===== config.mk =====
export PLATFORM = ihp-sg13g2
export DESIGN_NAME = mem_interface
export DESIGN_NICKNAME = d
export VERILOG_FILES = /design/src/rtl/src_pkg.sv /design/src/rtl/wait_timer.sv /design/src/rtl/mem_interface.sv
export SDC_FILE = /design/constraint.sdc
export NUM_CORES = 1
export LEC_CHECK = 0
export ABC_AREA = 1
export BUFFER_PORTS_ARGS = -buffer_cell sg13g2_buf_2
export CELL_PAD_IN_SITES_DETAIL_PLACEMENT = 0
export CELL_PAD_IN_SITES_GLOBAL_PLACEMENT = 2
export CORE_ASPECT_RATIO = 0.6
export CORE_MARGIN = 24
export CORE_UTILIZATION = 33
export DETAILED_ROUTE_END_ITERATION = 10
export GPL_ROUTABILITY_DRIVEN = 0
export GPL_TIMING_DRIVEN = 0
export HOLD_SLACK_MARGIN = 0.05
export PLACE_DENSITY = 0.89
export SYNTH_ARGS = -nofsm -noshare
export SYNTH_HDL_FRONTEND = slang
export SYNTH_HIERARCHICAL = 1
export SYNTH_SLANG_ARGS = --single-unit
export TNS_END_PERCENT = 30

===== constraint.sdc =====
create_clock -name clk -period 2.1 [get_ports clk]
set_input_delay 0.105 -clock clk [delete_from_list [all_inputs] [get_ports clk]]
set_output_delay 0.105 -clock clk [all_outputs]
set_load 0.01 [all_outputs]

===== src/rtl/src_pkg.sv =====
// Shared types for the SRC CPU memory-side stage.
// States of the bus handshake FSM and default bus widths.
package src_pkg;
  localparam int ADDR_W_DEF = 32;
  localparam int DATA_W_DEF = 32;

  typedef enum logic [1:0] {
    IDLE,
    BUSY,
    HOLD
  } mem_state_t;
endpackage


===== src/rtl/wait_timer.sv =====
// Bounded wait counter for an outstanding memory request.
// Used only when MEM_TIMEOUT_EN is defined.
module wait_timer #(
  parameter int TIMEOUT = 15
) (
  input  logic clk,
  input  logic rst,
  input  logic clear,
  input  logic en,
  output logic expired
);
  logic [7:0] cnt;

  always_ff @(posedge clk) begin
    if (rst || clear) cnt <= '0;
    else if (en) cnt <= cnt + 8'd1;
  end

  // fires on the TIMEOUT-th un-acked cycle, before the count wraps
  assign expired = en && (cnt == 8'(TIMEOUT - 1));
endmodule


===== src/rtl/mem_interface.sv =====
// Memory-side stage: R/W strobes to a req/ack memory handshake.
// Optional request timeout under `define MEM_TIMEOUT_EN.
module mem_interface
  import src_pkg::*;
#(
  parameter int ADDR_W  = ADDR_W_DEF,
  parameter int DATA_W  = DATA_W_DEF,
  parameter int TIMEOUT = 15
) (
  input  logic              clk,
  input  logic              rst,
  input  logic              R,
  input  logic              W,
  input  logic [ADDR_W-1:0] ma,
  input  logic [DATA_W-1:0] md_in,
  output logic              Wait,
  output logic              Done,
  output logic [DATA_W-1:0] md_out,
  output logic              bus_err,
  output logic              mem_req,
  output logic              mem_we,
  output logic [ADDR_W-1:0] mem_addr,
  output logic [DATA_W-1:0] mem_wdata,
  input  logic [DATA_W-1:0] mem_rdata,
  input  logic              mem_ack
);
  mem_state_t        state, state_n;
  logic              wait_n, done_n, err_n;
  logic              req_n, we_n;
  logic [ADDR_W-1:0] addr_n;
  logic [DATA_W-1:0] wdata_n, md_n;
  logic              expired;

`ifdef MEM_TIMEOUT_EN
  wait_timer #(.TIMEOUT(TIMEOUT)) u_timer (
    .clk    (clk),
    .rst    (rst),
    .clear  (state == IDLE),
    .en     ((state == BUSY) && !mem_ack),
    .expired(expired)
  );
`else
  assign expired = 1'b0;
`endif

  always_ff @(posedge clk) begin
    if (rst) begin
      state     <= IDLE;
      Wait      <= 1'b0;
      Done      <= 1'b0;
      bus_err   <= 1'b0;
      mem_req   <= 1'b0;
      mem_we    <= 1'b0;
      mem_addr  <= '0;
      mem_wdata <= '0;
      md_out    <= '0;
    end else begin
      state     <= state_n;
      Wait      <= wait_n;
      Done      <= done_n;
      bus_err   <= err_n;
      mem_req   <= req_n;
      mem_we    <= we_n;
      mem_addr  <= addr_n;
      mem_wdata <= wdata_n;
      md_out    <= md_n;
    end
  end

  always_comb begin
    state_n = state;
    wait_n  = Wait;
    done_n  = 1'b0;
    err_n   = bus_err;
    req_n   = mem_req;
    we_n    = mem_we;
    addr_n  = mem_addr;
    wdata_n = mem_wdata;
    md_n    = md_out;
    unique case (state)
      IDLE: begin
        if (R || W) begin
          addr_n  = ma;
          wdata_n = md_in;
          we_n    = W & ~R;
          err_n   = 1'b0;
          if (R && W) begin
            done_n  = 1'b1;
            err_n   = 1'b1;
            state_n = HOLD;
          end else begin
            req_n   = 1'b1;
            wait_n  = 1'b1;
            state_n = BUSY;
          end
        end
      end
      BUSY: begin
        if (mem_ack) begin
          req_n   = 1'b0;
          wait_n  = 1'b0;
          done_n  = 1'b1;
          state_n = HOLD;
          if (!mem_we) md_n = mem_rdata;
        end else if (expired) begin
          req_n   = 1'b0;
          wait_n  = 1'b0;
          done_n  = 1'b1;
          err_n   = 1'b1;
          state_n = HOLD;
        end
      end
      HOLD: begin
        // the strobe is still held after Done; wait for it to drop
        if (!(R || W)) state_n = IDLE;
      end
      default: state_n = IDLE;
    endcase
  end
endmodule


==> summary.md, run 1 <==
| Metric | Value |
|---|---|
| Clock Pin Slew Worst Setup and Hold Paths | `30 ps` |
| IO Pins | `202` |
| Final Max Tran Viols | `0` |
| Largest net degree at the start of global routing | `17` |
| Final-report hold violation count | `0` |
| H-tree depth | `4` |
| Well tap count | `0` |
| Diode count | `0` |
| Core Footprint | `23300 um2` |
| I/O Buffers | `200` |
| CP Class | `in -> reg` |
| Starting Density | `33.7%` |
| Slew HR | `91.2%` |
| Vias per cell | `4.81` |
| Netlist cell types | `17` |
| RSZ-0062 raised after global routing | `false` |
| Synthesis-stage register bit count | `102` |
| Total leakage power | `743 nW` |
| Area of the multi-input gates | `1960 um2` |
| Die area | `41500 um2` |
| Total Routing Usage GR | `7.51%` |
| Share of layout cells above drive strength 1 | `26.7%` |
| Antenna violations before repair | `0` |
| Status | `finished with violations` |
| Final setup fails | `0` |
| Clock Root Buffer | `buf_8` |
| Crit path max fanout | `8` |
| Hold_sp | `mem_ack` |
| Routed wire length | `23500 um` |
| Hold Buf Count CTS | `100` |
| GRT overflow | `0` |
| Hold path cells | `4` |
| Worst Skew | `3.25 ps` |
| Routed wire per std cell | `25.7 um` |
| FP Rows | `31` |
| Worst setup SP type | `input pin` |
| Reg2reg setup slack | `710 ps` |
| Nets | `1009` |
| Min-Delay Path Class | `in -> reg` |
| Synthesized cell area | `7870 um2` |
| Setup Buffers After CTS | `0` |
| Post_cts resized | `0` |
| Least-Margin Pin Slew | `221 ps` |
| Most used cell, CP | `buf_1` |
| Detail Placement HPWL | `18000 um` |
| CP endpoint kind | `register` |
| Reg2Reg Depth | `10` |
| Clock buffer depth | `2` |
| Max-fanout violation count | `1` |
| Failing checks | `fanout limit` |
| Seq/Total Area, Yosys | `63.5%` |
| Total CTS buffers | `17` |
| Remaining antenna violation count | `0` |
| Detailed-router iteration count before antenna repair | `4` |
| Final core utilization | `56.0%` |
| Fin crit period | `1500 ps` |
| Filler instances | `1288` |
| Final routed DRC violation total | `0` |
| Mean Syn Cell Area | `17.2 um2` |
| Pwr/cell area | `417 nW/um2` |
| Tcrit/Tclk final | `71.5%` |
| Die W | `247 um` |
| Worst-Skew Late Latency | `290 ps` |
| Crit-path cells | `dlygate4sd3_1, buf_2, inv_1, nand2_1, nand2_2, buf_8, buf_1, buf_4, buf_1, o21ai_1, a21oi_1` |
| 1st-iter DRT viols | `164` |
| WP data arrival | `1670 ps` |
| Vias in the first global route | `4780` |
| Slowest-stage cell, CP | `dlygate4sd3_1` |
| First-pass GRT wire length | `35000 um` |
| Critical Path RT | `2270 ps` |
| Syn Inst Count | `457` |
| Seq. cell area | `5000 um2` |
| Setup TNS | `0 ps` |
| IR drop worst, VDD | `0.0129 V` |
| TritonCTS Sinks | `102` |
| Max stage delay on crit path | `370 ps` |
| Reg-to-reg endpoint | `mem_addr[30]$_SDFFE_PP0P_` |
| CTS tree | `done` |
| Max cap viols | `0` |
| Synthesis-to-finish area growth | `66.2%` |
| Worst r2r src | `state[1]$_SDFFE_PP0P_` |
| Synth warn | `3` |
| Vias | `4409` |
| WHS Endpoint | `Done$_SDFF_PP0_` |
| Die height | `168 um` |
| Fmax | `666 MHz` |
[cells by family (layout without fill, tap and decap cells)]
kind of cell / after synthesis / after routing / share of synthesized area (%)
buffers and inverters: 137 / 495 / 11.6
AO/OA/AOI/OAI: 198 / 198 / 22.9
AND/OR/NAND/NOR: 19 / 19 / 2.01
other: 1 / 102 / 0.0922
flip-flops: 102 / 102 / 63.5
[final cells by class]
| cell class | instances | share of cell area, % |
|---|---|---|
| sequential | 102 | 38.2 |
| timing repair buffer | 331 | 28.1 |
| multi-input combinational | 217 | 15.0 |
| clock buffer | 17 | 5.73 |
| tie | 102 | 5.66 |
| inverter | 104 | 4.36 |
| buffer | 33 | 2.61 |
| clock inverter | 10 | 0.416 |
[power by group]
group	switching, mW	internal (mW)	total [mW]
registers	0.0636	2.89	2.95
clock network	0.583	1.15	1.74
logic	0.396	0.373	0.768
total	1.04	4.41	5.46
[through the flow]
step	total power, mW	setup slack (ps)	cells	hold slack, ps	cell area [um2]
2_1_floorplan	3.27	1260	558	222	8610
6_report	5.46	599	916	101	13100
3_3_place_gp	3.58	1110	758	265	10400
3_5_place_dp	3.62	663	789	267	10600
4_1_cts	5.51	598	916	75.6	13100
5_1_grt	5.68	460	916	89.8	13100
[critical path: cells and delay by family]
| kind | cells | cell delay [ps] |
|---|---|---|
| compound gates | 2 | 160 |
| buf+inv | 7 | 1150 |
| simple gates | 2 | 240 |
[state kept, by name (all words and copies together) (netlist names)]
signal and count:
Done 1, mem_we 1, bus_err 1, mem_addr 32, md_out 32, mem_wdata 32, state 2, mem_req 1
[cells in the mapped netlist, drive strengths merged]
master | instances | area [um2]
inv | 104 | 570
dfrbpq | 102 | 5000
a21oi | 101 | 916
o21ai | 96 | 871
buf | 33 | 341
nand2 | 7 | 58.1
nor2 | 7 | 50.8
nand3 | 3 | 27.2
a21o | 1 | 12.7
nand3b | 1 | 12.7
nor3 | 1 | 9.07
tiehi | 1 | 7.26
[placed cells by master, fill, tap and decap left out, types with 3 or more instances in the layout]
cell type	instances
nor2_1	7
buf_4	8
inv_1	112
a21oi_1	101
buf_16	16
buf_1	40
dlygate4sd3_1	100
dfrbpq_1	102
o21ai_1	96
nand2_1	5
nand3_1	3
buf_2	215
tiehi	102
[how the worst max path moves through the flow]
stage	startpoint	endpoint	slack, ps	depth (start not counted)
after CTS	W	mem_addr[28]$_SDFFE_PP0P_	600	11
final	W	mem_addr[30]$_SDFFE_PP0P_	600	11
after floorplan	state[1]$_SDFFE_PP0P_	mem_addr[0]$_SDFFE_PP0P_	1260	8
after global placement	rst	mem_addr[4]$_SDFFE_PP0P_	1110	6
after detailed placement	R	mem_addr[28]$_SDFFE_PP0P_	660	10
after global routing	W	mem_addr[27]$_SDFFE_PP0P_	460	11
[per-layer routing]
| metal | global-route usage, % | routed length, um | vias up |
|---|---|---|---|
| Metal5 | 0 | 0 | - |
| Metal4 | 0.0941 | 462 | 0 |
| Metal3 | 12.1 | 10300 | 71 |
| Metal2 | 18.5 | 12800 | 1979 |
| Metal1 | - | - | 2359 |
Note: power is estimated with default switching activity, not from simulation.
==> run 2: changes to the inputs <==
--- a/config.mk
+++ b/config.mk
@@ -11,12 +11,12 @@
 export CELL_PAD_IN_SITES_GLOBAL_PLACEMENT = 2
 export CORE_ASPECT_RATIO = 0.6
 export CORE_MARGIN = 24
-export CORE_UTILIZATION = 33
+export CORE_UTILIZATION = 30
 export DETAILED_ROUTE_END_ITERATION = 10
 export GPL_ROUTABILITY_DRIVEN = 0
 export GPL_TIMING_DRIVEN = 0
 export HOLD_SLACK_MARGIN = 0.05
-export PLACE_DENSITY = 0.89
+export PLACE_DENSITY = 0.82
 export SYNTH_ARGS = -nofsm -noshare
 export SYNTH_HDL_FRONTEND = slang
 export SYNTH_HIERARCHICAL = 1
==> constraint.sdc (replaced) <==
create_clock -name clk -period 1.55 [get_ports clk]
set_input_delay 0.0775 -clock clk [delete_from_list [all_inputs] [get_ports clk]]
set_output_delay 0.0775 -clock clk [all_outputs]
set_load 0.01 [all_outputs]
==> run 2 against run 1 <==
Against the previous run: core utilization is 4.2 points lower; clock skew is 1.8 ps higher; highest routed layer unchanged; critical path type unchanged; clock power is 37% higher; sequential share of layout area hardly changed; global-route usage is 0.56 points lower; sequential power is 36% higher; routed wire length is 0.14% lower; critical endpoint is now mem_addr[29]$_SDFFE_PP0P_; design area hardly changed; die area is 7.6% higher; non-clock buffer count stayed put; the flow still finishes with violations (fanout limit); via count is 1.8% lower.
==> summary.md, run 2 (same netlist as run 1, synthesis figures left out) <==
| Metric | Value |
|---|---|
| Detail Placement HPWL | `18500 um` |
| Vias in the first global route | `4726` |
| CP endpoint kind | `register` |
| Total CTS buffers | `17` |
| Most frequent cells in the layout | `216 x buf_2, 112 x inv_1, 102 x dfrbpq_1, 102 x tiehi, 101 x a21oi_1` |
| Nets | `1009` |
| Total leakage power | `862 nW` |
| Routed wire length | `23500 um` |
| CP Class | `in -> reg` |
| Worst path buffer plus inverter count | `7` |
| Failing checks | `fanout limit` |
| Crit-path cells | `dlygate4sd3_1, buf_2, inv_1, nand2_1, nand2_2, buf_8, buf_2, buf_4, buf_1, o21ai_1, a21oi_1` |
| Remaining antenna violation count | `0` |
| FP Rows | `32` |
| Worst-Skew Late Latency | `300 ps` |
| Post-layout instance area | `13100 um2` |
| Hold path cells | `2` |
| Metal2 wire length | `12700 um` |
| Fmax | `711 MHz` |
| Reg2Reg Depth | `10` |
| Clock Pin Slew Worst Setup and Hold Paths | `30 ps` |
| Die height | `173 um` |
| Metal3 wire len | `10500 um` |
| Placement Cell Area | `10600 um2` |
| Pwr/cell area | `567 nW/um2` |
| Biggest regs | `md_out (32), mem_addr (32), mem_wdata (32)` |
| Worst Skew | `5.07 ps` |
| Total Routing Usage GR | `6.95%` |
| Least-Margin Pin Slew | `222 ps` |
| Well tap count | `0` |
| Final-report hold violation count | `0` |
| Min-Delay Path Class | `reg -> reg` |
| H-tree depth | `4` |
| GRT overflow | `0` |
| Diode count | `0` |
| Tcrit/Tclk final | `90.7%` |
| Vias per cell | `4.73` |
| IR drop worst, VDD | `0.00400 V` |
| Share of layout cells above drive strength 1 | `26.9%` |
| Final Max Tran Viols | `0` |
| IO Pins | `202` |
| Filler instances | `1437` |
| First-pass GRT wire length | `34900 um` |
| CP top delay family | `buffers and inverters` |
| Slew HR | `91.1%` |
| Setup Buffers After CTS | `0` |
| Setup TNS | `0 ps` |
| Max-fanout violation count | `1` |
| Core Footprint | `25300 um2` |
| Final setup fails | `0` |
| Metal4 WL | `404 um` |
| Detailed-router iteration count before antenna repair | `4` |
| Max stage delay on crit path | `380 ps` |
| Clock Root Buffer | `buf_8` |
| Die area | `44600 um2` |
| Largest net degree at the start of global routing | `17` |
| Synthesis-to-finish area growth | `66.2%` |
| RSZ-0062 raised after global routing | `false` |
| Final routed DRC violation total | `0` |
| CTS tree | `done` |
| WP data arrival | `1580 ps` |
| Antenna violations before repair | `0` |
| Most used cell, CP | `buf_2` |
| Critical Path RT | `1720 ps` |
| Die W | `257 um` |
| 1st-iter DRT viols | `166` |
| I/O Buffers | `200` |
| Most common cell after layout, fill and taps aside | `buf_2` |
| Slowest-stage cell, CP | `dlygate4sd3_1` |
| Vias | `4329` |
| Crit path depth | `11` |
| TritonCTS Sinks | `102` |
| Crit path max fanout | `8` |
| Clock buffer depth | `2` |
| Routed wire per std cell | `25.7 um` |
| Worst setup SP type | `input pin` |
| Starting Density | `31.2%` |
| Status | `finished with violations` |
| Max cap viols | `0` |
| Fin crit period | `1410 ps` |
==> run 2: cell types whose count changed in the layout (fill, tap and decap cells not counted) <==
cell	before	now
buf_1	40	39
buf_2	215	216
==> run 2: metal layers <==
layer / share of wire [%] / vias up / GRT usage (%)
Metal1: - / 2363 / -
Metal2: 54 / 1918 / 16.7
Metal3: 44 / 48 / 11.4
Metal4: 1.7 / 0 / 0.231
Metal5: 0 / - / 0
==> run 2: worst reg2reg max path, stage delays in order (launching register included) <==
cell	delay, ps
dfrbpq_1	210
inv_1	50
nand2_2	60
inv_1	80
nand2_2	120
buf_8	110
buf_2	140
buf_4	110
buf_1	170
o21ai_1	140
a21oi_1	50
==> run 2: repair_timing <==
item / CTS / global route
hold endpoints to repair: 102 / 0
hold buffers: 100 / 0
resized for setup: 0 / 1
setup endpoints to repair: 0 / 23
==> run 2: power breakdown <==
| group | internal (mW) | switching (mW) |
|---|---|---|
| Sequential | 3.91 | 0.0865 |
| Combinational | 0.503 | 0.531 |
| Clock | 1.56 | 0.819 |
| Total | 5.98 | 1.44 |
==> run 2: cell type report <==
type | instances | area [um2] | share of cell area (%)
sequential | 102 | 5000 | 38.2
inverter | 104 | 570 | 4.35
tie | 102 | 740 | 5.66
clock inverter | 10 | 54.4 | 0.416
buffer | 33 | 341 | 2.61
timing repair buffer | 331 | 3670 | 28.1
clock buffer | 17 | 749 | 5.73
multi-input combinational | 217 | 1960 | 15.0
==> run 2: path summary, 6_finish.rpt <==
kind	startpoint	slack [ps]	end
worst max register to register	state[1]$_SDFFE_PP0P_	190	mem_addr[29]$_SDFFE_PP0P_
worst min register to register	mem_wdata[30]$_SDFFE_PP0P_	280	mem_wdata[30]$_SDFFE_PP0P_
worst max-delay path	W	140	mem_addr[29]$_SDFFE_PP0P_
worst min-delay path	mem_wdata[30]$_SDFFE_PP0P_	280	mem_wdata[30]$_SDFFE_PP0P_
==> run 2: stage by stage <==
stage	hold WS [ps]	setup slack, ps	util [%]	std cells	power, mW
after floorplan	194	714	-	558	4.43
after global placement	242	544	41.3	758	4.86
after detailed placement	244	66.0	42.1	789	4.92
after CTS	289	6.00	51.8	916	7.50
after global routing	298	23.4	51.8	916	7.72
final	284	144	51.8	916	7.42
==> run 3: changes to the inputs <==
--- a/config.mk
+++ b/config.mk
@@ -6,13 +6,13 @@
 export NUM_CORES = 1
 export LEC_CHECK = 0
 export ABC_AREA = 1
-export BUFFER_PORTS_ARGS = -buffer_cell sg13g2_buf_2
 export CELL_PAD_IN_SITES_DETAIL_PLACEMENT = 0
 export CELL_PAD_IN_SITES_GLOBAL_PLACEMENT = 2
 export CORE_ASPECT_RATIO = 0.6
 export CORE_MARGIN = 24
-export CORE_UTILIZATION = 30
+export CORE_UTILIZATION = 38
 export DETAILED_ROUTE_END_ITERATION = 10
+export DONT_BUFFER_PORTS = 1
 export GPL_ROUTABILITY_DRIVEN = 0
 export GPL_TIMING_DRIVEN = 0
 export HOLD_SLACK_MARGIN = 0.05
==> run 3 against run 2 <==
Against the previous run: the flow still finishes with violations (fanout limit); die area shrank 16%; global-route usage grew 0.56 points; sequential cell count is the same; design area shrank 13%; register-to-register slack gained 50 ps; critical endpoint is now mem_addr[3]$_SDFFE_PP0P_; largest cell class unchanged; largest power group unchanged.
==> summary.md, run 3 (same netlist as run 1, synthesis figures left out) <==
| Metric | Value |
|---|---|
| Fin crit period | `1310 ps` |
| # placed instances | `589` |
| CP top delay family | `buffers and inverters` |
| Clock Pin Slew Worst Setup and Hold Paths | `30 ps` |
| Total CTS buffers | `17` |
| Total leakage power | `615 nW` |
| Routed wire length | `21200 um` |
| Die area | `37300 um2` |
| Final-report hold violation count | `0` |
| WP data arrival | `1480 ps` |
| CP Class | `in -> reg` |
| H-tree depth | `4` |
| Least-Margin Pin Slew | `220 ps` |
| Most used cell, CP | `buf_1` |
| Worst-Skew Late Latency | `290 ps` |
| Well tap count | `0` |
| Synthesis-to-finish area growth | `44.2%` |
| Die W | `234 um` |
| Routed wire per std cell | `29.3 um` |
| Crit path max fanout | `8` |
| Max cap viols | `0` |
| Slew HR | `91.2%` |
| DP Worst Slack | `129 ps` |
| Clock Root Buffer | `buf_8` |
| FP Rows | `28` |
| Detail Placement HPWL | `16400 um` |
| Critical Path RT | `1720 ps` |
| I/O Buffers | `0` |
| Max stage delay on crit path | `370 ps` |
| Post-route insts no fill | `721` |
| Most common cell after layout, fill and taps aside | `inv_1` |
| Biggest regs | `md_out (32), mem_addr (32), mem_wdata (32)` |
| Starting Density | `40.0%` |
| Share of layout cells above drive strength 1 | `6.38%` |
| First-pass GRT wire length | `30900 um` |
| CP endpoint kind | `register` |
| Detailed-router iteration count before antenna repair | `4` |
| Placement Cell Area | `8830 um2` |
| Most frequent cells in the layout | `112 x inv_1, 105 x dlygate4sd3_1, 102 x dfrbpq_1, 102 x tiehi, 101 x a21oi_1` |
| Status | `finished with violations` |
| Setup Buffers After CTS | `0` |
| Vias per cell | `5.23` |
| Fmax | `761 MHz` |
| Clock buffer depth | `2` |
| Antenna violations before repair | `0` |
| Vias | `3771` |
| Vias in the first global route | `3981` |
| Min-Delay Path Class | `in -> reg` |
| Tcrit/Tclk final | `84.8%` |
| Failing checks | `fanout limit` |
| Final Max Tran Viols | `0` |
| Max-fanout violation count | `1` |
| Die height | `159 um` |
| Slowest-stage cell, CP | `dlygate4sd3_1` |
| Largest net degree at the start of global routing | `17` |
| Remaining antenna violation count | `0` |
| RSZ-0062 raised after global routing | `false` |
| Worst Skew | `3.31 ps` |
| Final setup fails | `0` |
| Post-layout instance area | `11400 um2` |
| Diode count | `0` |
| Nets | `814` |
| Total chip power | `7.14 mW` |
| CTS tree | `done` |
| Worst path buffer plus inverter count | `7` |
| 1st-iter DRT viols | `254` |
| Core Footprint | `19700 um2` |
| TritonCTS Sinks | `102` |
| Crit-path cells | `dlygate4sd3_1, buf_4, inv_2, buf_2, buf_1, buf_1, buf_1, o21ai_1, a21oi_1` |
| Pwr/cell area | `629 nW/um2` |
| Total Routing Usage GR | `7.50%` |
| Worst setup SP type | `input pin` |
| IO Pins | `202` |
| GRT overflow | `0` |
| IR drop worst, VDD | `0.00636 V` |
| Final routed DRC violation total | `0` |
| Setup WS post-layout | `236 ps` |
| Setup TNS | `0 ps` |
==> run 3: per-layer routing <==
layer   part of all wire, %  wire, um  vias to the layer above  track usage, %
Metal5                    0         0                        -               0
Metal4                  1.5       310                        0               0
Metal3                   45      9570                       76            12.5
Metal2                   53     11300                     1725            18.0
Metal1                    -         -                     1970               -
==> run 3: path summary, 6_finish.rpt <==
check	from	end	slack, ps	cells after the start
setup / recovery	rst	mem_addr[3]$_SDFFE_PP0P_	240	9
hold reg to reg	mem_wdata[26]$_SDFFE_PP0P_	mem_wdata[26]$_SDFFE_PP0P_	320	2
setup reg to reg	state[0]$_SDFFE_PP0P_	md_out[1]$_SDFFE_PP0P_	240	9
hold / removal	W	mem_req$_SDFFE_PP0P_	140	4
==> run 3: report_power, final <==
group / total (mW) / switching (mW) / internal (mW)
Clock: 2.35 / 0.787 / 1.56
Sequential: 4.12 / 0.203 / 3.92
Combinational: 0.673 / 0.352 / 0.320
Total: 7.14 / 1.34 / 5.80
==> run 3: area by class of cell <==
cell class	instances	area [um2]
fillers	991	8310
flip-flops and latches	102	5000
multi-input cells	217	1960
repair buffers	136	1940
clock buffers	17	749
tie cells	102	740
inverters	104	570
plain buffers	33	341
clock inverters	10	54.4
==> run 3: per-stage QoR <==
step / utilization [%] / hold slack, ps
finish: 57.7 / 138
global route: 57.7 / 174
CTS: 57.7 / 115
detailed placement: 44.9 / 222
global placement: 43.8 / 211
floorplan: - / 194
==> run 3: worst register-to-register path, stage by stage, from the launching register on <==
cell and delay, ps:
dfrbpq_1 180, inv_2 50, nor2_1 100, nand3b_1 100, buf_2 110, buf_1 160
buf_4 120, buf_1 170, o21ai_1 150, a21oi_1 50
==> run 3: repair_timing <==
action	4_1_cts	5_1_grt
endpoints found under the setup margin	0	4
hold buffers	105	0
hold endpoints to repair	102	0
gates resized for setup	0	1
